The PDK used here is IHP SG13G2 with a modified .lib file: the timing, capacitance and power values were changed, while the .lef, .gds and wire RC files are unchanged. All results below are for the modified .lib, and differ from what the original PDK gives.

File: src/rtl/vec_div_pkg.sv
// Shared types and sizing for the vector divide issue sequencer.
package vec_div_pkg;

  localparam int VDIV_N     = 19;
  localparam int VDIV_LANES = 4;

  typedef enum logic [1:0] {
    IDLE = 2'd0,
    RUN  = 2'd1,
    DONE = 2'd2
  } vdiv_state_t;

  typedef logic signed [VDIV_N-1:0] elem_t;

endpackage

File: src/rtl/vec_div_sequencer.sv
// Vector divide issue sequencer: walks one lane per cycle through the
// external combinational divider and returns the packed quotient vector.
//
//   state | meaning
//   ------+-------------------------------------------------------------
//   IDLE  | waiting for a request; start_ready high
//   RUN   | lane idx presented to the divider, written at each edge
//   DONE  | result vector valid, held until res_ready or flush
module vec_div_sequencer
  import vec_div_pkg::*;
#(
  parameter int N     = VDIV_N,
  parameter int LANES = VDIV_LANES
) (
  input  logic               clk,
  input  logic               rst_n,
  input  logic               start_valid,
  output logic               start_ready,
  input  logic [LANES*N-1:0] vec_a,
  input  logic [LANES*N-1:0] vec_b,
  input  logic [LANES-1:0]   lane_mask,
  input  logic               flush,
  output logic [N-1:0]       div_a,
  output logic [N-1:0]       div_b,
  input  logic [N-1:0]       div_q,
  input  logic               div_ovf,
  output logic               res_valid,
  input  logic               res_ready,
  output logic [LANES*N-1:0] res_vec,
  output logic [LANES-1:0]   res_dz,
  output logic               res_ovf,
  output logic               busy
);

  localparam int            IW       = (LANES > 1) ? $clog2(LANES) : 1;
  localparam logic [IW-1:0] IDX_LAST = IW'(LANES - 1);

  vdiv_state_t        state_q, state_d;
  logic [IW-1:0]      idx_q, idx_d;
  logic [LANES*N-1:0] a_q, a_d;
  logic [LANES*N-1:0] b_q, b_d;
  logic [LANES*N-1:0] res_q, res_d;
  logic [LANES-1:0]   mask_q, mask_d;
  logic [LANES-1:0]   dz_q, dz_d;
  logic               ovf_q, ovf_d;

  logic [N-1:0]       lane_a;
  logic [N-1:0]       lane_b;
  logic               lane_act;
  logic               lane_bz;
  logic               lane_live;

  // Select the operands and mask bit of the current lane.
  always_comb begin
    lane_a   = '0;
    lane_b   = '0;
    lane_act = 1'b0;
    for (int i = 0; i < LANES; i++) begin
      if (idx_q == IW'(i)) begin
        lane_a   = a_q[i*N +: N];
        lane_b   = b_q[i*N +: N];
        lane_act = mask_q[i];
      end
    end
  end

  assign lane_bz   = (lane_b == '0);
  assign lane_live = lane_act && !lane_bz;

  // The divider must never see a zero divisor, so dead lanes get 1.
  assign div_a = lane_a;
  assign div_b = lane_live ? lane_b : N'(1);

  // Next-state, lane write-back and flag accumulation.
  always_comb begin
    state_d = state_q;
    idx_d   = idx_q;
    a_d     = a_q;
    b_d     = b_q;
    mask_d  = mask_q;
    res_d   = res_q;
    dz_d    = dz_q;
    ovf_d   = ovf_q;

    case (state_q)
      IDLE: begin
        // flush wins over a coincident request
        if (start_valid && !flush) begin
          a_d     = vec_a;
          b_d     = vec_b;
          mask_d  = lane_mask;
          res_d   = '0;
          dz_d    = '0;
          ovf_d   = 1'b0;
          idx_d   = '0;
          state_d = RUN;
        end
      end

      RUN: begin
        if (flush) begin
          res_d   = '0;
          dz_d    = '0;
          ovf_d   = 1'b0;
          idx_d   = '0;
          state_d = IDLE;
        end else begin
          for (int i = 0; i < LANES; i++) begin
            if (idx_q == IW'(i)) begin
              res_d[i*N +: N] = lane_live ? div_q : '0;
              dz_d[i]         = lane_act && lane_bz;
            end
          end
          // overflow from a substituted divisor of 1 is meaningless
          if (lane_live) begin
            ovf_d = ovf_q | div_ovf;
          end
          if (idx_q == IDX_LAST) begin
            idx_d   = '0;
            state_d = DONE;
          end else begin
            idx_d = idx_q + IW'(1);
          end
        end
      end

      DONE: begin
        // flush discards the result without a handshake
        if (flush) begin
          res_d   = '0;
          dz_d    = '0;
          ovf_d   = 1'b0;
          state_d = IDLE;
        end else if (res_ready) begin
          state_d = IDLE;
        end
      end

      default: begin
        idx_d   = '0;
        state_d = IDLE;
      end
    endcase
  end

  // State and datapath registers.
  always_ff @(posedge clk or negedge rst_n) begin
    if (!rst_n) begin
      state_q <= IDLE;
      idx_q   <= '0;
      a_q     <= '0;
      b_q     <= '0;
      mask_q  <= '0;
      res_q   <= '0;
      dz_q    <= '0;
      ovf_q   <= 1'b0;
    end else begin
      state_q <= state_d;
      idx_q   <= idx_d;
      a_q     <= a_d;
      b_q     <= b_d;
      mask_q  <= mask_d;
      res_q   <= res_d;
      dz_q    <= dz_d;
      ovf_q   <= ovf_d;
    end
  end

  assign start_ready = (state_q == IDLE);
  assign busy        = (state_q != IDLE);
  assign res_valid   = (state_q == DONE);
  assign res_vec     = res_q;
  assign res_dz      = dz_q;
  assign res_ovf     = ovf_q;

endmodule

File: config.mk
export PLATFORM = ihp-sg13g2
export DESIGN_NAME = vec_div_sequencer
export DESIGN_NICKNAME = d
export VERILOG_FILES = /design/src/rtl/vec_div_pkg.sv /design/src/rtl/vec_div_sequencer.sv
export SDC_FILE = /design/constraint.sdc
export NUM_CORES = 1
export LEC_CHECK = 0
export BUFFER_PORTS_ARGS = -buffer_cell sg13g2_buf_1
export CORE_UTILIZATION = 45
export DETAILED_ROUTE_END_ITERATION = 8
export GPL_ROUTABILITY_DRIVEN = 1
export LIB_FILES = /design/modified/sg13g2_stdcell_typ_1p20V_25C.lib
export PLACE_DENSITY = 0.8
export SLEW_MARGIN = 10
export SYNTH_ARGS = -nofsm -noshare
export SYNTH_HDL_FRONTEND = slang
export SYNTH_SLANG_ARGS = --single-unit
export TNS_END_PERCENT = 20
File: constraint.sdc
create_clock -name clk -period 1.6 [get_ports clk]
set_input_delay 0.08 -clock clk [delete_from_list [all_inputs] [get_ports clk]]
set_output_delay 0.08 -clock clk [all_outputs]
set_load 0.005 [all_outputs]
File: ihp-sg13g2_excerpts/config.mk
# Some lines of ihp-sg13g2/config.mk
# A value set with ?= is a default, which the design's own settings replace.
export DONT_USE_CELLS += \
sg13g2_lgcp_1 \
sg13g2_sighold \
sg13g2_slgcp_1 \
sg13g2_dfrbp_2
export CORE_MARGIN ?= 17.5
export PLACE_DENSITY ?= 0.65
export MIN_ROUTING_LAYER    ?= Metal2
export MAX_ROUTING_LAYER    ?= Metal5
File: ihp-sg13g2_excerpts/tech.lef
# Some lines of ihp-sg13g2/lef/sg13g2_tech.lef
LAYER Metal1
  TYPE ROUTING ;
  DIRECTION HORIZONTAL ;
  PITCH 0.42 ;
  WIDTH 0.16 ;
END Metal1
LAYER Metal2
  TYPE ROUTING ;
  DIRECTION VERTICAL ;
  PITCH 0.48 ;
  WIDTH 0.20 ;
END Metal2
LAYER Metal3
  TYPE ROUTING ;
  DIRECTION HORIZONTAL ;
  PITCH 0.42 ;
  WIDTH 0.20 ;
END Metal3
LAYER Metal4
  TYPE ROUTING ;
  DIRECTION VERTICAL ;
  PITCH 0.48 ;
  WIDTH 0.20 ;
END Metal4
LAYER Metal5
  TYPE ROUTING ;
  DIRECTION HORIZONTAL ;
  PITCH 0.42 ;
  WIDTH 0.20 ;
END Metal5
# Some lines of ihp-sg13g2/lef/sg13g2_stdcell.lef
SITE CoreSite
  CLASS CORE ;
  SIZE 0.48 BY 3.78 ;
END CoreSite
File: ihp-sg13g2_excerpts/setRC.tcl
# Some lines of ihp-sg13g2/setRC.tcl
# Resistance in kohm and capacitance in pF, per um of wire. Final timing uses extracted values instead.
set_layer_rc -layer Metal2 -resistance 2.53519E-03 -capacitance 1.69121E-04
set_layer_rc -layer Metal3 -resistance 1.54329E-03 -capacitance 1.82832E-04
set_layer_rc -layer Metal4 -resistance 6.31424E-04 -capacitance 1.66454E-04
set_layer_rc -layer Metal5 -resistance 6.84051E-04 -capacitance 8.57431E-05
set_wire_rc -signal -resistance 2.07259E-03 -capacitance 1.73072E-04
set_wire_rc -clock -resistance 2.48603E-03 -capacitance 1.44812E-04
File: ihp-sg13g2_excerpts/modified/cells.lib
/* modified .lib: these are not the original PDK's values */
/* An excerpt, not the whole library; the values are the modified ones that the flow read. Cells:
   for some kinds of gate, the type with the most instances after synthesis of the first run. It
   also covers part of the worst setup path after synthesis of the first run. Some of that path's
   arcs have their delay table, with only the index points near the path's slews and loads. Where
   several tables fit an arc's edges, the slowest sets its delay; tables that set no delay on this
   path are left out. Further tables are examples, with their first few index points only. Other
   cells, attributes and tables are omitted. */
/* /design/modified/sg13g2_stdcell_typ_1p20V_25C.lib (modified) */
library (sg13g2_stdcell_typ_1p20V_25C) {
  delay_model : table_lookup;
  capacitive_load_unit (1,pf);
  leakage_power_unit : "1pW";
  time_unit : "1ns";
  voltage_unit : "1V";
  nom_voltage : 1.2;
  power_lut_template (POWER_7x7ds1) {
    variable_1 : input_transition_time;
    variable_2 : total_output_net_capacitance;
  }
  lu_table_template (TIMING_DELAY_7x7ds1) {
    variable_1 : input_net_transition;
    variable_2 : total_output_net_capacitance;
  }
  power_lut_template (passive_POWER_7x1ds1) {
    variable_1 : input_transition_time;
  }
  cell (sg13g2_a21o_1) {
    area : 12.7008;
    cell_leakage_power : 297.596;
    pin (X) {
      direction : "output";
      function : "((A1*A2)+B1)";
      timing () {
        related_pin : "A1";
        timing_sense : positive_unate;
        timing_type : combinational;
        cell_rise (TIMING_DELAY_7x7ds1) {
          index_1 ("0.0186, 0.0966");
          index_2 ("0.001, 0.0234, 0.039");
          values ( \
            "0.0807687, 0.15146, 0.195473", \
            "0.116643, 0.187459, 0.231451" \
          );
        }
      }
    }
    pin (A1) {
      direction : "input";
      capacitance : 0.00255453;
      rise_capacitance : 0.00254738;
      fall_capacitance : 0.00256168;
    }
    pin (A2) {
      direction : "input";
      capacitance : 0.0026389;
      rise_capacitance : 0.00268031;
      fall_capacitance : 0.00259748;
    }
    pin (B1) {
      direction : "input";
      capacitance : 0.00247373;
      rise_capacitance : 0.0025342;
      fall_capacitance : 0.00241327;
    }
  }
  cell (sg13g2_and2_1) {
    area : 9.072;
    cell_leakage_power : 253.202;
    pin (X) {
      direction : "output";
      function : "(A*B)";
      timing () {
        related_pin : "A";
        timing_sense : positive_unate;
        timing_type : combinational;
        cell_rise (TIMING_DELAY_7x7ds1) {
          index_1 ("0.0186, 0.0966");
          index_2 ("0.001, 0.0234, 0.039");
          values ( \
            "0.0643086, 0.13103, 0.173421", \
            "0.0955326, 0.163198, 0.205516" \
          );
        }
      }
    }
    pin (A) {
      direction : "input";
      capacitance : 0.00348331;
      rise_capacitance : 0.00348579;
      fall_capacitance : 0.00348081;
    }
    pin (B) {
      direction : "input";
      capacitance : 0.00347448;
      rise_capacitance : 0.00354762;
      fall_capacitance : 0.00340135;
    }
  }
  cell (sg13g2_buf_16) {
    area : 45.36;
    pin (X) {
      direction : "output";
      function : "A";
      timing () {
        related_pin : "A";
        timing_sense : positive_unate;
        timing_type : combinational;
        cell_rise (TIMING_DELAY_7x7ds1) {
          index_1 ("0.0186, 0.0966, 0.174");
          index_2 ("0.001, 0.3744");
          values ( \
            "0.0671635, 0.15593", \
            "0.112332, 0.202531", \
            "0.141631, 0.23425" \
          );
        }
      }
    }
    pin (A) {
      direction : "input";
      capacitance : 0.0179024;
      rise_capacitance : 0.0182026;
      fall_capacitance : 0.0176022;
    }
  }
  cell (sg13g2_buf_2) {
    area : 9.072;
    cell_leakage_power : 277.764;
    pin (X) {
      direction : "output";
      function : "A";
    }
    pin (A) {
      direction : "input";
      capacitance : 0.00275022;
      rise_capacitance : 0.00279615;
      fall_capacitance : 0.0027043;
    }
  }
  cell (sg13g2_buf_8) {
    area : 23.5872;
    pin (X) {
      direction : "output";
      function : "A";
      timing () {
        related_pin : "A";
        timing_sense : positive_unate;
        timing_type : combinational;
        cell_rise (TIMING_DELAY_7x7ds1) {
          index_1 ("0.0186, 0.0966");
          index_2 ("0.001, 0.1872");
          values ( \
            "0.0670445, 0.154453", \
            "0.112414, 0.201234" \
          );
        }
      }
    }
    pin (A) {
      direction : "input";
      capacitance : 0.00899407;
      rise_capacitance : 0.00914429;
      fall_capacitance : 0.00884386;
    }
  }
  cell (sg13g2_dfrbpq_1) {
    area : 48.9888;
    cell_leakage_power : 597.304;
    pin (Q) {
      direction : "output";
      function : "IQ";
      timing () {
        related_pin : "CLK";
        timing_sense : non_unate;
        timing_type : rising_edge;
        cell_rise (TIMING_DELAY_7x7ds1) {
          index_1 ("0.0186, 0.0966");
          index_2 ("0.001, 0.0234, 0.039");
          values ( \
            "0.106292, 0.150658, 0.180113", \
            "0.13184, 0.176597, 0.206131" \
          );
        }
      }
    }
    pin (CLK) {
      direction : "input";
      capacitance : 0.00274198;
      rise_capacitance : 0.00293966;
      fall_capacitance : 0.00251136;
      internal_power () {
        rise_power (passive_POWER_7x1ds1) {
          index_1 ("0.0186, 0.0966");
          values ( \
            "0.015576, 0.0150313" \
          );
        }
      }
    }
    pin (D) {
      direction : "input";
      capacitance : 0.00140542;
      rise_capacitance : 0.00139543;
      fall_capacitance : 0.00141542;
    }
    pin (RESET_B) {
      direction : "input";
      capacitance : 0.00503579;
      rise_capacitance : 0.00504562;
      fall_capacitance : 0.0050276;
    }
    ff (IQ,IQN) {
      clear : "RESET_B'";
      clocked_on : "CLK";
      next_state : "D";
    }
  }
  cell (sg13g2_inv_1) {
    area : 5.4432;
    cell_leakage_power : 68.0435;
    pin (Y) {
      direction : "output";
      function : "!(A)";
      timing () {
        related_pin : "A";
        timing_sense : negative_unate;
        timing_type : combinational;
        cell_rise (TIMING_DELAY_7x7ds1) {
          index_1 ("0.0186, 0.0966");
          index_2 ("0.001, 0.0234");
          values ( \
            "0.0141896, 0.0585789", \
            "0.027485, 0.0878915" \
          );
        }
      }
    }
    pin (A) {
      direction : "input";
      capacitance : 0.00381371;
      rise_capacitance : 0.00388254;
      fall_capacitance : 0.00374489;
    }
  }
  cell (sg13g2_mux2_1) {
    area : 18.144;
    cell_leakage_power : 302.997;
    pin (X) {
      direction : "output";
      function : "(!S*A0)+(S*A1)";
      internal_power () {
        related_pin : "S";
        rise_power (POWER_7x7ds1) {
          index_1 ("0.0186, 0.0966, 0.174");
          index_2 ("0.001, 0.0234");
          values ( \
            "0.0163382, 0.0170233", \
            "0.0161738, 0.0168241", \
            "0.0161176, 0.0166405" \
          );
        }
      }
    }
    pin (A0) {
      direction : "input";
      capacitance : 0.00394838;
      rise_capacitance : 0.00400867;
      fall_capacitance : 0.00388807;
    }
    pin (A1) {
      direction : "input";
      capacitance : 0.00409615;
      rise_capacitance : 0.0041562;
      fall_capacitance : 0.00403609;
    }
    pin (S) {
      direction : "input";
      capacitance : 0.00717144;
      rise_capacitance : 0.00723716;
      fall_capacitance : 0.00710572;
    }
  }
  cell (sg13g2_mux4_1) {
    area : 38.1024;
    pin (X) {
      direction : "output";
      function : "(A0*(!S0*!S1))+(A1*(S0*!S1))+(A2*(!S0*S1))+(A3*(S0*S1))";
      timing () {
        related_pin : "S0";
        timing_sense : negative_unate;
        timing_type : combinational;
        when : "(A2 * !A3 * S1)";
        cell_fall (TIMING_DELAY_7x7ds1) {
          index_1 ("0.0186, 0.0966, 0.174");
          index_2 ("0.001, 0.0234, 0.039");
          values ( \
            "0.130539, 0.184772, 0.211723", \
            "0.157067, 0.211205, 0.238229", \
            "0.173989, 0.228068, 0.254798" \
          );
        }
      }
    }
    pin (A0) {
      direction : "input";
      capacitance : 0.00395101;
      rise_capacitance : 0.00401275;
      fall_capacitance : 0.00388927;
    }
    pin (A1) {
      direction : "input";
      capacitance : 0.00391883;
      rise_capacitance : 0.00397678;
      fall_capacitance : 0.00386089;
    }
    pin (A2) {
      direction : "input";
      capacitance : 0.00394909;
      rise_capacitance : 0.00400838;
      fall_capacitance : 0.00388981;
    }
    pin (A3) {
      direction : "input";
      capacitance : 0.00403679;
      rise_capacitance : 0.00409441;
      fall_capacitance : 0.00397915;
    }
    pin (S0) {
      direction : "input";
      capacitance : 0.0117133;
      rise_capacitance : 0.0139595;
      fall_capacitance : 0.009467;
    }
    pin (S1) {
      direction : "input";
      capacitance : 0.00712563;
      rise_capacitance : 0.00720409;
      fall_capacitance : 0.00704718;
    }
  }
  cell (sg13g2_nand2_2) {
    area : 10.8864;
    pin (Y) {
      direction : "output";
      function : "!(A*B)";
      timing () {
        related_pin : "B";
        timing_sense : negative_unate;
        timing_type : combinational;
        cell_fall (TIMING_DELAY_7x7ds1) {
          index_1 ("0.0186, 0.0966, 0.174");
          index_2 ("0.001, 0.0468");
          values ( \
            "0.0288442, 0.114539", \
            "0.0493257, 0.146332", \
            "0.0608246, 0.173465" \
          );
        }
      }
    }
    pin (A) {
      direction : "input";
      capacitance : 0.0055357;
      rise_capacitance : 0.00562738;
      fall_capacitance : 0.00544404;
    }
    pin (B) {
      direction : "input";
      capacitance : 0.005656;
      rise_capacitance : 0.00589279;
      fall_capacitance : 0.00541921;
    }
  }
  cell (sg13g2_nand3_1) {
    area : 9.072;
    cell_leakage_power : 96.7751;
    pin (Y) {
      direction : "output";
      function : "!(A*B*C)";
    }
    pin (A) {
      direction : "input";
      capacitance : 0.00285097;
      rise_capacitance : 0.00288658;
      fall_capacitance : 0.00281536;
    }
    pin (B) {
      direction : "input";
      capacitance : 0.0029794;
      rise_capacitance : 0.00308376;
      fall_capacitance : 0.00287503;
    }
    pin (C) {
      direction : "input";
      capacitance : 0.00294938;
      rise_capacitance : 0.00306925;
      fall_capacitance : 0.00282951;
    }
  }
  cell (sg13g2_nor2_1) {
    area : 7.2576;
    cell_leakage_power : 154.238;
    pin (Y) {
      direction : "output";
      function : "!(A+B)";
    }
    pin (A) {
      direction : "input";
      capacitance : 0.00386166;
      rise_capacitance : 0.00382547;
      fall_capacitance : 0.00389786;
    }
    pin (B) {
      direction : "input";
      capacitance : 0.00370721;
      rise_capacitance : 0.00380082;
      fall_capacitance : 0.00361358;
    }
  }
  cell (sg13g2_nor4_1) {
    area : 10.8864;
    pin (Y) {
      direction : "output";
      function : "!(A+B+C+D)";
      timing () {
        related_pin : "C";
        timing_sense : negative_unate;
        timing_type : combinational;
        cell_rise (TIMING_DELAY_7x7ds1) {
          index_1 ("0.0186, 0.0966");
          index_2 ("0.001, 0.0234");
          values ( \
            "0.0947025, 0.353612", \
            "0.117919, 0.378675" \
          );
        }
      }
    }
    pin (A) {
      direction : "input";
      capacitance : 0.00379317;
      rise_capacitance : 0.00374955;
      fall_capacitance : 0.00383678;
    }
    pin (B) {
      direction : "input";
      capacitance : 0.00381381;
      rise_capacitance : 0.00380221;
      fall_capacitance : 0.00382539;
    }
    pin (C) {
      direction : "input";
      capacitance : 0.00377486;
      rise_capacitance : 0.00379244;
      fall_capacitance : 0.00375727;
    }
    pin (D) {
      direction : "input";
      capacitance : 0.00359739;
      rise_capacitance : 0.00371406;
      fall_capacitance : 0.00348073;
    }
  }
  cell (sg13g2_o21ai_1) {
    area : 9.072;
    cell_leakage_power : 267.21;
    pin (Y) {
      direction : "output";
      function : "!((A1+A2)*B1)";
      timing () {
        related_pin : "A1";
        timing_sense : negative_unate;
        timing_type : combinational;
        cell_fall (TIMING_DELAY_7x7ds1) {
          index_1 ("0.0186, 0.0966, 0.174");
          index_2 ("0.001, 0.0234");
          values ( \
            "0.0361473, 0.11028", \
            "0.0571055, 0.137713", \
            "0.0701111, 0.160912" \
          );
        }
      }
      internal_power () {
        related_pin : "B1";
        rise_power (POWER_7x7ds1) {
          index_1 ("0.0186, 0.0966, 0.174");
          index_2 ("0.001, 0.0234, 0.039");
          values ( \
            "0.0022785, 0.00296946, 0.0029592", \
            "0.00207216, 0.00265191, 0.00270434", \
            "0.00227165, 0.00245729, 0.00264074" \
          );
        }
      }
    }
    pin (A1) {
      direction : "input";
      capacitance : 0.00465274;
      rise_capacitance : 0.00478057;
      fall_capacitance : 0.00452491;
    }
    pin (A2) {
      direction : "input";
      capacitance : 0.00461003;
      rise_capacitance : 0.00486801;
      fall_capacitance : 0.00435205;
    }
    pin (B1) {
      direction : "input";
      capacitance : 0.00442929;
      rise_capacitance : 0.00455348;
      fall_capacitance : 0.0043051;
    }
  }
  cell (sg13g2_or2_1) {
    area : 9.072;
    cell_leakage_power : 119.491;
    pin (X) {
      direction : "output";
      function : "(A+B)";
      timing () {
        related_pin : "A";
        timing_sense : positive_unate;
        timing_type : combinational;
        cell_rise (TIMING_DELAY_7x7ds1) {
          index_1 ("0.0186, 0.0966");
          index_2 ("0.001, 0.0234, 0.039");
          values ( \
            "0.0614397, 0.133352, 0.180694", \
            "0.101948, 0.174431, 0.22183" \
          );
        }
      }
    }
    pin (A) {
      direction : "input";
      capacitance : 0.00298719;
      rise_capacitance : 0.00297575;
      fall_capacitance : 0.00299861;
    }
    pin (B) {
      direction : "input";
      capacitance : 0.00277952;
      rise_capacitance : 0.00284224;
      fall_capacitance : 0.00271678;
    }
  }
  cell (sg13g2_xnor2_1) {
    area : 14.5152;
    cell_leakage_power : 200.61;
    pin (Y) {
      direction : "output";
      function : "!(A^B)";
      timing () {
        related_pin : "A";
        timing_sense : non_unate;
        timing_type : combinational;
        cell_rise (TIMING_DELAY_7x7ds1) {
          index_1 ("0.0186, 0.0966");
          index_2 ("0.001, 0.0234");
          values ( \
            "0.0516763, 0.177094", \
            "0.0778409, 0.207654" \
          );
        }
      }
    }
    pin (A) {
      direction : "input";
      capacitance : 0.0053407;
      rise_capacitance : 0.00537223;
      fall_capacitance : 0.00530917;
    }
    pin (B) {
      direction : "input";
      capacitance : 0.00483389;
      rise_capacitance : 0.00485413;
      fall_capacitance : 0.00481366;
    }
  }
}
Results with the modified .lib:
# After elaboration in Yosys (flattened, before gate mapping)
# Cells that the tools add are included.
# op_classes
addsub	1
eq_ne	13
mux	45
bitwise	2
n_reduce_logical	18
# op_table
operator	count
19-bit 2-to-1 mux	14
76-bit 2-to-1 mux	3
76-bit one-hot mux with 3 select lines	1
4-bit AND reduction	5
19-bit logical NOT	1
2-bit 2-to-1 mux	8
3-bit inequality test, second input constant	5
1-bit 2-to-1 mux	12
4-bit 2-to-1 mux	3
2-bit one-hot mux with 3 select lines	2
4-bit one-hot mux with 3 select lines	1
2-bit equality test, second input constant	3
2-bit by 1-bit equality test with 1-bit output, second input constant	2
2-bit logical NOT	2
2-bit AND reduction	2
1-bit logical AND	3
3-bit by 2-bit inequality test with 1-bit output, second input constant	1
1-bit one-hot mux with 3 select lines	1
3-bit AND reduction	1
3-bit nonzero test	1
2-bit by 1-bit adder with 2-bit output, second input constant	1
1-bit logical NOT	2
2-bit by 1-bit inequality test with 1-bit output, second input constant	1
2-bit inequality test, second input constant	1
other kinds (3)	3
# totals
register_bits	241
output_inout_bits	122
word_cells	93

# Logic depth before layout (Yosys ltp)
# Gate-level depths: netlist of the first run.
# logic_depth
depth_word	12
depth_mapped	10
mapped_depth_nobuf	6

# Worst setup path after synthesis of the first run
# OpenSTA, ideal clock, no wires.
# synth_timing
kind	register to register
from	register idx_q[1]
to	register res_q[0] (netlist: res_vec[0])
arrival_time_ps	1217
required_time_ps	1519
slack_ps	302
path_stages_with_launch	11
n_path_buf	5
synth_period_minus_slack_ps	1298
path_cell_list	dfrbpq_1 -> buf_16 -> buf_16 -> mux4_1 -> nor4_1 -> nand2_2 -> nor2_2 -> buf_8 -> buf_16 -> buf_16 -> o21ai_1
# synth_via
elab_chain_cells	12
word_cells_on_any_way	21
classes_between	4 x eq/ne; 12 x mux; 5 x reduce/logical
# synth_lines
element	line	rtl
from (decl)	vec_div_sequencer.sv:39	logic [IW-1:0] idx_q, idx_d;
from (signal assigned)	vec_div_sequencer.sv:159	idx_q <= idx_d;
2-bit logical NOT	vec_div_sequencer.sv:59, vec_div_sequencer.sv:109	
19-bit 2-to-1 mux (4 in a row)	vec_div_sequencer.sv:59	if (idx_q == IW'(i)) begin
19-bit logical NOT	vec_div_sequencer.sv:67	assign lane_bz = (lane_b == '0);
1-bit logical NOT	vec_div_sequencer.sv:68	assign lane_live = lane_act && !lane_bz;
1-bit logical AND	vec_div_sequencer.sv:68	
19-bit 2-to-1 mux	vec_div_sequencer.sv:110	res_d[i*N +: N] = lane_live ? div_q : '0;
19-bit 2-to-1 mux	vec_div_sequencer.sv:109	if (idx_q == IW'(i)) begin
76-bit 2-to-1 mux	vec_div_sequencer.sv:101	if (flush) begin
76-bit one-hot mux with 3 select lines	vec_div_sequencer.sv:85	case (state_q)
to (signal assigned)	vec_div_sequencer.sv:163	res_q <= res_d;
to (decl)	vec_div_sequencer.sv:42	logic [LANES*N-1:0] res_q, res_d;
# Several ways; a longest one is shown, not always the timed one. The select of a mux whose other input is x is not followed.
# A chain may end at the register's enable or synchronous reset.

# Worst setup path in the final report of the first run
# layout_timing
from	register idx_q[1]
to	register res_q[11] (netlist: res_vec[11])
# Same word-level chain as after synthesis.

# The excerpt's cells in the synthesized netlist of the first run
# synth_cell_usage
lib_cell	count	total_area_um2
dfrbpq_1	241	11806.3
mux2_1	160	2903.0
o21ai_1	84	762.0
nand3_1	79	716.7
buf_2	41	372.0
mux4_1	39	1486.0
inv_1	24	130.6
and2_1	19	172.4
or2_1	19	172.4
buf_16	8	362.9
buf_8	8	188.7
a21o_1	4	50.8
nor2_1	4	29.0
nor4_1	2	21.8
xnor2_1	1	14.5
nand2_2	1	10.9
types not in the excerpt (14)	95	820.0
all cells	829	20020.0

# Slew, load and delay along the worst setup path after synthesis of the first run
# OpenSTA, ideal clock, no wires.
# synth_path_start
kind	register to register
launch_clock_arrival_ns	0.0000
# synth_arcs
lib_cell	arc	edge_in_out	input_slew_ns	fanout	load_cap_pF	cell_delay_ns	t_out_ns
dfrbpq_1	CLK->Q	rise->rise	0.0000	1	0.0182	0.1342	0.1342
buf_16	A->X	rise->rise	0.0566	9	0.1251	0.1189	0.2531
buf_16	A->X	rise->rise	0.0552	10	0.1126	0.1151	0.3682
mux4_1	S0->X	rise->fall	0.0515	2	0.0072	0.1566	0.5248
nor4_1	C->Y	fall->rise	0.0343	1	0.0059	0.1560	0.6808
nand2_2	B->Y	rise->fall	0.1560	3	0.0158	0.0934	0.7742
nor2_2	A->Y	fall->rise	0.0684	1	0.0091	0.0779	0.8521
buf_8	A->X	rise->rise	0.0717	5	0.0548	0.1234	0.9756
buf_16	A->X	rise->rise	0.0508	10	0.0881	0.1067	1.0822
buf_16	A->X	rise->rise	0.0443	10	0.0478	0.0932	1.1755
o21ai_1	A1->Y	rise->fall	0.0323	1	0.0014	0.0412	1.2167
# synth_path_end
arrival_time_ns	1.2167
required_time_ns	1.5190
slack_ns	0.3023

Results with the modified .lib:
==> results of run 1 <==
==> sequential cells by signal (all words and copies together) (netlist names) <==
name     flops
a_q         76
b_q         76
res_vec     76
mask_q       4
res_dz       4
idx_q        2
state_q      2
res_ovf      1
==> worst min-delay path by stage <==
| stage | to | slack (ns) | cells after the start |
|---|---|---|---|
| after global routing | res_ovf | 0.07 | 4 |
| final | res_ovf | 0.06 | 4 |
| after CTS | res_ovf | 0.03 | 4 |
| after global placement | res_vec[21] | 0.19 | 2 |
| after detailed placement | res_vec[41] | 0.20 | 2 |
| after floorplan | a_q[0] | 0.15 | 0 |
==> worst max-delay path, delay by kind of cell, from the launching register on <==
| kind | cells | cell delay, ns |
|---|---|---|
| buffers and inverters | 4 | 0.61 |
| AND/OR/NAND/NOR | 3 | 0.43 |
| flip-flops | 1 | 0.16 |
| AO/OA/AOI/OAI | 1 | 0.08 |
| multiplexers | 1 | 0.17 |
==> layer usage <==
| layer | track usage (%) | wire length (µm) |
|---|---|---|
| Metal2 | 28.8 | 28400 |
| Metal3 | 16.9 | 22400 |
| Metal5 | 0 | 3 |
| Metal4 | 0.860 | 2040 |
==> area by class of cell <==
class,count,area (µm²)
Sequential cell,241,11800
Clock buffer,43,1720
Multi-Input combinational cell,496,7060
Timing Repair Buffer,657,6920
Fill cell,1861,16100
Inverter,24,131
==> timing repair <==
action / CTS / global route
gates resized for setup: 18 / 20
hold endpoints to repair: 235 / 0
setup endpoints to repair: 35 / 85
setup buffers: 1 / 10
pin swaps: 1 / 2
hold buffers: 179 / 0
==> per-stage QoR <==
stage	hold WS [ns]	power (mW)	utilization [%]
finish	0.0576	22.3	63.2
global route	0.0665	22.8	63.2
CTS	0.0254	22.2	62.8
detailed placement	0.196	16.3	52.0
global placement	0.194	16.3	52.0
floorplan	0.146	15.4	-
==> cell usage after synthesis, types with 5 or more instances <==
cell type / number
o21ai_1: 84
buf_2: 41
nand3_1: 79
mux4_1: 39
buf_16: 8
buf_4: 5
inv_1: 24
nand2_1: 64
dfrbpq_1: 241
or2_1: 19
buf_8: 8
and2_1: 19
buf_1: 6
mux2_1: 160
==> power groups by stage <==
stage,Combinational (mW),Clock [mW],Sequential (mW)
finish,3.31,5.58,13.5
global route,3.47,5.82,13.5
CTS,3.18,5.58,13.4
detailed placement,2.84,0,13.5
global placement,2.79,0,13.5
floorplan,2.03,0,13.4
==> cells by family (layout without fill, tap and decap cells) <==
group                     count (synthesis)  after routing  share of synthesized area, %
and+or+nand+nor                         201            201                          8.76
xor gates and xnor gates                  2              2                         0.145
buffers and inverters                    92            724                          5.85
AOI/OAI and AO/OA                        94             94                          4.35
muxes                                   199            199                          21.9
DFF                                     241            241                          59.0
==> metrics.txt, run 1 <==
critical path type=reg2reg; Worst Setup Start Kind=flop; R2R Path End=res_vec[11]; max-fanout violation count=0; Synthesized Nets=1010; core area=43700 µm²; site row count=55; CP most frequent cell=buf_1; IO Pins=303; leading cell type in the layout, fill and taps excluded=buf_1; status=completed; Avg Inst Size Synth=24.1 µm²; Hold Startpoint=flush; clock share of power=25.0%; Post-DP HPWL=35200 µm; Setup Skew=0.0159 ns; Synth Instances=829; YS warnings=1; Critical Path Source=idx_q[1]; Critical Path End Type=flop; Hold Violations, Final=0; max-slew violations=0; worst slew pin tran=0.458 ns; gr ovfl total=0; Cells after DPL=1228; CTS buffer count=40; Place WS=-0.0308 ns; Via density=6.23; RSZ-0062 raised after global routing=true; initial antenna violation count=0; register area share after synthesis=59.0%; clock transition at the registers of the reported paths=0.03 ns; DR iter-0 viols=602; share of cells above drive strength 1=9.03%; GRT Total Usage=11.3%; CTS tree=done; Worst slew margin=81.7%; # H-tree levels=3; Initial Util=45.8%; final setup fails=0; routed wire length per instance=36.2 µm; vias in the first global route=9609; VDD IR max=12.0 mV; CTS Buffer Depth=3; Post-Place Cell Area=22700 µm²; launch point of the worst reg-to-reg path=idx_q[1]; Post-Syn Area=20000 µm²; crit path to=res_vec[11]; Clk Latency, worst-skew pair=0.37 ns; Port Buffers=302; Ant. Diodes=0; final period utilization=96.3%; first-pass detailed-route iteration total=5; fin area=27600 µm²; fin worst setup slack=0.0596 ns; combinational share of power=14.8%; Worst R2R Path Depth=9; P per Cell Area=809 nW/µm²; Leak Pwr=1740 nW; first-pass GRT wire length=77600 µm; P_sw=3.42 mW; critical path required time=1.88 ns; die area=60500 µm²; ys flop type=dfrbpq_1; #FFs+latches synth=241; Hold Crit Class=in2reg; crit path max fanout=8; top cell type's share of synthesized area=59.0%; root cell of the clock tree=buf_8; Power Internal=18.9 mW; Slowest cell on crit path=buf_4; crit-path cells=buf_16, buf_1, mux4_1, nor4_1, nand2_2, nor2_2, buf_4, buf_1, o21ai_1; Finished Layout Cells=1461; Remaining DRCs=0; largest net degree at the start of global routing=9; Vias=9102; most frequent cells in the layout=buf_1 (399), dfrbpq_1 (239), dlygate4sd3_1 (179); Reg power frac=60.2%; final WL=52900 µm; leading post-synthesis cells by cell area=dfrbpq_1 (59%), mux2_1 (15%), mux4_1 (7.4%); setup_tns=0 ns; Switching Share=15.3%; synth unique cells=30; worst stage delay on the critical path=0.20 ns; shortest period the worst path allows=1.54 ns; Layout Nets=1641; Die Wd=246 µm; CTS sink cnt=241; P&R area growth vs syn=38.1%; Reg2Reg Setup Slack=0.06 ns; Routed Antenna Nets=0; tap cells=0; critical path arrival=1.82 ns; MaxCap Viol Count=0; cell taking the most area after synthesis=dfrbpq_1; final RePlAce weighted congestion=0.607; die extent in y=246 µm; fmax=649 MHz
Note: power is estimated with default switching activity, not from simulation.
==> run 2, diff against run 1 <==
--- a/config.mk
+++ b/config.mk
@@ -10,7 +10,7 @@
 export DETAILED_ROUTE_END_ITERATION = 8
 export GPL_ROUTABILITY_DRIVEN = 1
 export LIB_FILES = /design/modified/sg13g2_stdcell_typ_1p20V_25C.lib
-export PLACE_DENSITY = 0.8
+export PLACE_DENSITY = 0.7
 export SLEW_MARGIN = 10
 export SYNTH_ARGS = -nofsm -noshare
 export SYNTH_HDL_FRONTEND = slang
Results with the modified .lib:
==> run 2 against run 1 <==
  * The flow now finishes with violations (setup timing)
  * Sequential share of layout area about the same
  * Critical path depth down 2
  * Worst hold slack worse by 0.013 ns
  * Clock power down 0.9%
  * Utilization about the same
  * Clock skew down 0.0053 ns
  * Maximum frequency down 5.0%
  * Power down 0.62%
==> metrics.txt, run 2 (same netlist as run 1, synthesis figures left out) <==
initial antenna violation count=0 (unchanged); first-pass detailed-route iteration total=4 (was 5); Die Wd=246 µm (unchanged); final period utilization=101% (was 96.3%); fin worst setup slack=-0.0207 ns (was 0.0596 ns); Power Internal=18.9 mW (about the same); final RePlAce weighted congestion=0.599 (was 0.607); leading cell type in the layout, fill and taps excluded=buf_1 (unchanged); Reg power frac=60.5% (was 60.2%); CTS sink cnt=241 (unchanged); vias in the first global route=9499 (was 9609); P per Cell Area=804 nW/µm² (was 809 nW/µm²); first-pass GRT wire length=72700 µm (was 77600 µm); Layout Nets=1627 (was 1641); routed wire length per instance=33.6 µm (was 36.2 µm); Leak Pwr=1730 nW (was 1740 nW); filler cell count=1911 (was 1861); Switching Share=14.8% (was 15.3%); Post-Place Cell Area=22800 µm² (was 22700 µm²); GRT Total Usage=10.4% (was 11.3%); CTS tree=done (unchanged); die extent in y=246 µm (unchanged); Finished Layout Cells=1447 (was 1461); crit path max fanout=4 (was 8); critical path required time=1.52 ns (was 1.88 ns); Port Buffers=302 (unchanged); DR iter-0 viols=572 (was 602); P&R area growth vs syn=38.0% (was 38.1%); crit-path cells=buf_8, mux4_1, nor4_2, nand3_1, buf_2, o21ai_1, buf_2 (was buf_16, buf_1, mux4_1, nor4_1, nand2_2, nor2_2, buf_4, buf_1, o21ai_1); combinational share of power=14.6% (was 14.8%); CP top delay family=buffers and inverters (unchanged); Vias=8769 (was 9102); final WL=48700 µm (was 52900 µm); Setup Skew=0.0105 ns (was 0.0159 ns); Remaining DRCs=0 (unchanged); Hold Crit Class=in2reg (unchanged); launch point of the worst reg-to-reg path=idx_q[1] (unchanged); Critical Path End Type=primary output (was flop); root cell of the clock tree=buf_8 (unchanged); Place WS=-0.0317 ns (was -0.0308 ns); Initial Util=45.8% (unchanged); Via density=6.06 (was 6.23); Hold Startpoint=start_valid (was flush); share of cells above drive strength 1=8.98% (was 9.03%); worst stage delay on the critical path=0.18 ns (was 0.20 ns); Cells after DPL=1220 (was 1228); shortest period the worst path allows=1.62 ns (was 1.54 ns); worst slew pin tran=0.405 ns (was 0.458 ns); Clk Latency, worst-skew pair=0.37 ns (about the same); Ant. Diodes=0 (unchanged); clock share of power=24.9% (was 25.0%); Post-DP HPWL=34500 µm (was 35200 µm); # H-tree levels=3 (unchanged); site row count=55 (unchanged); max-fanout violation count=0 (unchanged); Hold Violations, Final=0 (unchanged); CP most frequent cell=buf_2 (was buf_1); final setup fails=1 (was 0); clock transition at the registers of the reported paths=0.03 ns (about the same); MaxCap Viol Count=0 (unchanged); status=finished with violations (was completed); fmax=617 MHz (was 649 MHz); core area=43700 µm² (unchanged); CTS Buffer Depth=3 (unchanged); Routed Antenna Nets=0 (unchanged); RSZ-0062 raised after global routing=true (unchanged); max-slew violations=0 (unchanged); CP bufs+invs=3 (was 4); tap cells=0 (unchanged); critical path type=reg2out (was reg2reg); Critical Path Source=idx_q[1] (unchanged); most frequent cells in the layout=buf_1 (389), dfrbpq_1 (239), dlygate4sd3_1 (179) (was buf_1 (399), dfrbpq_1 (239), dlygate4sd3_1 (179)); VDD IR max=12.3 mV (was 12.0 mV); Slowest cell on crit path=dfrbpq_2 (was buf_4); failing checks=setup timing; P_sw=3.28 mW (was 3.42 mW); fin area=27600 µm² (about the same); largest net degree at the start of global routing=9 (unchanged); Worst slew margin=83.8% (was 81.7%); die area=60500 µm² (unchanged); IO Pins=303 (unchanged); Worst Setup Start Kind=flop (unchanged); total power=22.2 mW (was 22.3 mW); critical path arrival=1.54 ns (was 1.82 ns); CTS buffer count=40 (unchanged); gr ovfl total=0 (unchanged)
[run 2: what timing repair did]
action | in CTS | in global routing
hold buffers | 179 | 0
setup endpoints to repair | 50 | 61
setup buffers | 2 | 3
pin swaps | 0 | 3
resized for setup | 17 | 17
hold endpoints to repair | 235 | 0
[run 2: final cells by class]
| class | count | area (µm²) | share of cell area (%) |
|---|---|---|---|
| Clock buffer | 43 | 1720 | 6.22 |
| Inverter | 24 | 131 | 0.473 |
| Multi-Input combinational cell | 496 | 7070 | 25.6 |
| Sequential cell | 241 | 11800 | 42.7 |
| Timing Repair Buffer | 643 | 6900 | 25.0 |
[run 2: final timing paths]
kind	cells past startpoint	slack, ns	end
max	7	-0.02	div_b[0]
min	4	0.04	idx_q[1]
max reg2reg	8	0.09	res_dz[0]
min reg2reg	2	0.20	res_vec[32]
max in group asynchronous	4	0.91	a_q[14]
min in group asynchronous	2	0.08	res_vec[30]
[run 2: per-stage QoR]
stage / setup TNS (ns) / util, % / hold slack, ns
6_report: -0.0207 / 63.2 / 0.0443
5_1_grt: -0.485 / 63.2 / 0.0362
4_1_cts: -0.110 / 62.9 / 0.0149
3_5_place_dp: -0.170 / 52.1 / 0.197
3_3_place_gp: 0 / 52.0 / 0.194
2_1_floorplan: 0 / - / 0.146
[run 2: worst reg2reg max path: cells and delay by family (launching register included)]
family / cells / stage delay (ns)
and+or+nand+nor: 3 / 0.60
muxes: 2 / 0.30
DFF: 1 / 0.18
buffers and inverters: 3 / 0.33
[run 2: power groups by stage]
stage          combinational [mW]  clock (mW)  sequential (mW)
2_1_floorplan                2.03           0             13.4
4_1_cts                      3.16        5.54             13.4
3_3_place_gp                 2.80           0             13.5
6_report                     3.24        5.53             13.4
5_1_grt                      3.42        5.80             13.5
3_5_place_dp                 2.82           0             13.5
[run 2: layer usage]
layer | vias up | wire length [µm] | global-route usage [%]
Metal1 | 4423 | - | -
Metal3 | 183 | 21600 | 16.3
Metal4 | 2 | 1340 | 0.236
Metal5 | - | 3 | 0
Metal2 | 4161 | 25800 | 26.3
==> run 3, diff against run 2 <==
--- a/config.mk
+++ b/config.mk
@@ -6,11 +6,11 @@
 export NUM_CORES = 1
 export LEC_CHECK = 0
 export BUFFER_PORTS_ARGS = -buffer_cell sg13g2_buf_1
-export CORE_UTILIZATION = 45
+export CORE_UTILIZATION = 50
 export DETAILED_ROUTE_END_ITERATION = 8
 export GPL_ROUTABILITY_DRIVEN = 1
 export LIB_FILES = /design/modified/sg13g2_stdcell_typ_1p20V_25C.lib
-export PLACE_DENSITY = 0.7
+export PLACE_DENSITY = 0.77
 export SLEW_MARGIN = 10
 export SYNTH_ARGS = -nofsm -noshare
 export SYNTH_HDL_FRONTEND = slang
Results with the modified .lib:
==> run 3 against run 2 <==
  * The flow now finishes without violations
  * Routed wire length grew 7.7%
  * Setup slack gained 0.099 ns
  * Maximum frequency grew 6.5%
  * Flip-flop and latch count is the same
  * First-iteration DRC count shrank 3.3%
  * Die area shrank 8.6%
  * Critical path type unchanged
  * Critical endpoint unchanged
  * Largest power group unchanged
==> metrics.txt, run 3 (same netlist as run 1, synthesis figures left out) <==
status=completed (was finished with violations); gr ovfl total=0 (unchanged); Initial Util=51.0% (was 45.8%); clock share of power=24.9% (about the same); Via density=6.25 (was 6.06); initial antenna violation count=0 (unchanged); max-slew violations=0 (unchanged); Vias=9044 (was 8769); critical path required time=1.52 ns (about the same); VDD IR max=13.4 mV (was 12.3 mV); core area=39200 µm² (was 43700 µm²); most frequent cells in the layout=buf_1 (396), dfrbpq_1 (239), dlygate4sd3_1 (179) (was buf_1 (389), dfrbpq_1 (239), dlygate4sd3_1 (179)); largest net degree at the start of global routing=9 (unchanged); crit path max fanout=5 (was 4); tap cells=0 (unchanged); IO Pins=303 (unchanged); clock transition at the registers of the reported paths=0.03 ns (about the same); Hold Crit Class=in2async (was in2reg); DR iter-0 viols=553 (was 572); worst stage delay on the critical path=0.18 ns (about the same); MaxCap Viol Count=0 (unchanged); Final Core Density=70.3% (was 63.2%); Post-Place Cell Area=22700 µm² (was 22800 µm²); Worst slew margin=83.2% (was 83.8%); final RePlAce weighted congestion=0.601 (was 0.599); first-pass GRT wire length=76500 µm (was 72700 µm); CTS tree=done (unchanged); CTS sink cnt=241 (unchanged); vias in the first global route=9679 (was 9499); Hold Violations, Final=0 (unchanged); RSZ-0062 raised after global routing=true (unchanged); CP bufs+invs=3 (unchanged); share of cells above drive strength 1=8.29% (was 8.98%); Worst Setup Start Kind=flop (unchanged); crit-path cells=buf_8, mux4_1, nor4_2, nand3_1, buf_1, o21ai_1, buf_2 (was buf_8, mux4_1, nor4_2, nand3_1, buf_2, o21ai_1, buf_2); Reg power frac=60.3% (was 60.5%); critical path type=reg2out (unchanged); worst slew pin tran=0.420 ns (was 0.405 ns); site row count=52 (was 55); shortest period the worst path allows=1.52 ns (was 1.62 ns); fin area=27600 µm² (about the same); final WL=52400 µm (was 48700 µm); Ant. Diodes=0 (unchanged); first-pass detailed-route iteration total=5 (was 4); Setup Skew=0.0172 ns (was 0.0105 ns); Critical Path End Type=primary output (unchanged); setup_tns=0 ns (was -0.0207 ns); GRT Total Usage=12.1% (was 10.4%); Leak Pwr=1380 nW (was 1730 nW); P_sw=3.40 mW (was 3.28 mW); fmax=657 MHz (was 617 MHz); combinational share of power=14.7% (was 14.6%); Clk Latency, worst-skew pair=0.37 ns (about the same); root cell of the clock tree=buf_8 (unchanged); Die Wd=235 µm (was 246 µm); routed wire length per instance=36.2 µm (was 33.6 µm); Post-DP HPWL=34600 µm (was 34500 µm); Remaining DRCs=0 (unchanged); Layout Nets=1628 (was 1627); final setup fails=0 (was 1); Switching Share=15.2% (was 14.8%); die area=55300 µm² (was 60500 µm²); CP top delay family=buffers and inverters (unchanged); leading cell type in the layout, fill and taps excluded=buf_1 (unchanged); Port Buffers=302 (unchanged); Routed Antenna Nets=0 (unchanged); # H-tree levels=3 (unchanged); final period utilization=95.1% (was 101%); Power Internal=18.9 mW (about the same); CTS Buffer Depth=3 (unchanged); CTS buffer count=40 (unchanged); P per Cell Area=809 nW/µm² (was 804 nW/µm²); Slowest cell on crit path=nor4_2 (was dfrbpq_2); die extent in y=235 µm (was 246 µm); P&R area growth vs syn=37.8% (was 38.0%); max-fanout violation count=0 (unchanged); critical path arrival=1.44 ns (was 1.54 ns)
==> run 3: cell count changes in the layout (fill, tap and decap cells not counted), moves of 2 or more <==
cell    change
buf_8       +4
buf_16      -2
buf_2       -8
buf_1       +7
nor4_2      -2
nor4_1      +2
==> run 3: layout make-up <==
class | count | area, µm²
clock buffers | 43 | 1720
fillers | 1504 | 11700
inverters | 24 | 131
multi-input cells | 496 | 7050
flip-flops and latches | 241 | 11800
repair buffers | 644 | 6890
==> run 3: metal layers <==
metal | routed length (µm) | track usage [%] | vias up
Metal4 | 2100 | 0.724 | 0
Metal1 | - | - | 4423
Metal5 | 0 | 0 | -
Metal2 | 27600 | 30.4 | 4349
Metal3 | 22700 | 18.7 | 272
==> run 3: power groups by stage <==
stage,clock network [mW],logic [mW],registers (mW)
global placement,0,2.75,13.5
finish,5.57,3.29,13.5
floorplan,0,2.03,13.4
detailed placement,0,2.78,13.5
global route,5.76,3.46,13.5
CTS,5.53,3.14,13.4
==> run 3: path summary, 6_finish.rpt <==
| kind | from | end | slack [ns] | cells after the start |
|---|---|---|---|---|
| setup / recovery | idx_q[1] | div_b[0] | 0.08 | 7 |
| hold / removal | rst_n | b_q[10] | 0.07 | 2 |
| setup reg to reg | idx_q[1] | res_vec[15] | 0.08 | 9 |
| hold reg to reg | res_vec[71] | res_vec[71] | 0.20 | 2 |
| max in group asynchronous | rst_n | a_q[59] | 0.93 | 4 |
| min in group clk | res_vec[71] | res_vec[71] | 0.20 | 2 |
==> run 3: what timing repair did <==
item | in CTS | in global routing
setup endpoints to repair | 31 | 64
pin swaps | 1 | 2
hold buffers | 179 | 0
gates cloned | 0 | 0
setup buffers | 2 | 3
hold endpoints to repair | 235 | 0
gates resized for setup | 21 | 13
==> run 3: stage by stage <==
step / hold slack (ns) / power [mW] / setup slack (ns) / cells
floorplan: 0.146 / 15.4 / 0.302 / 829
global placement: 0.193 / 16.2 / -0.00861 / 1220
detailed placement: 0.196 / 16.3 / -0.115 / 1221
CTS: 0.0378 / 22.1 / -0.0309 / 1445
global route: 0.0312 / 22.7 / -0.0398 / 1448
finish: 0.0671 / 22.3 / 0.0787 / 1448
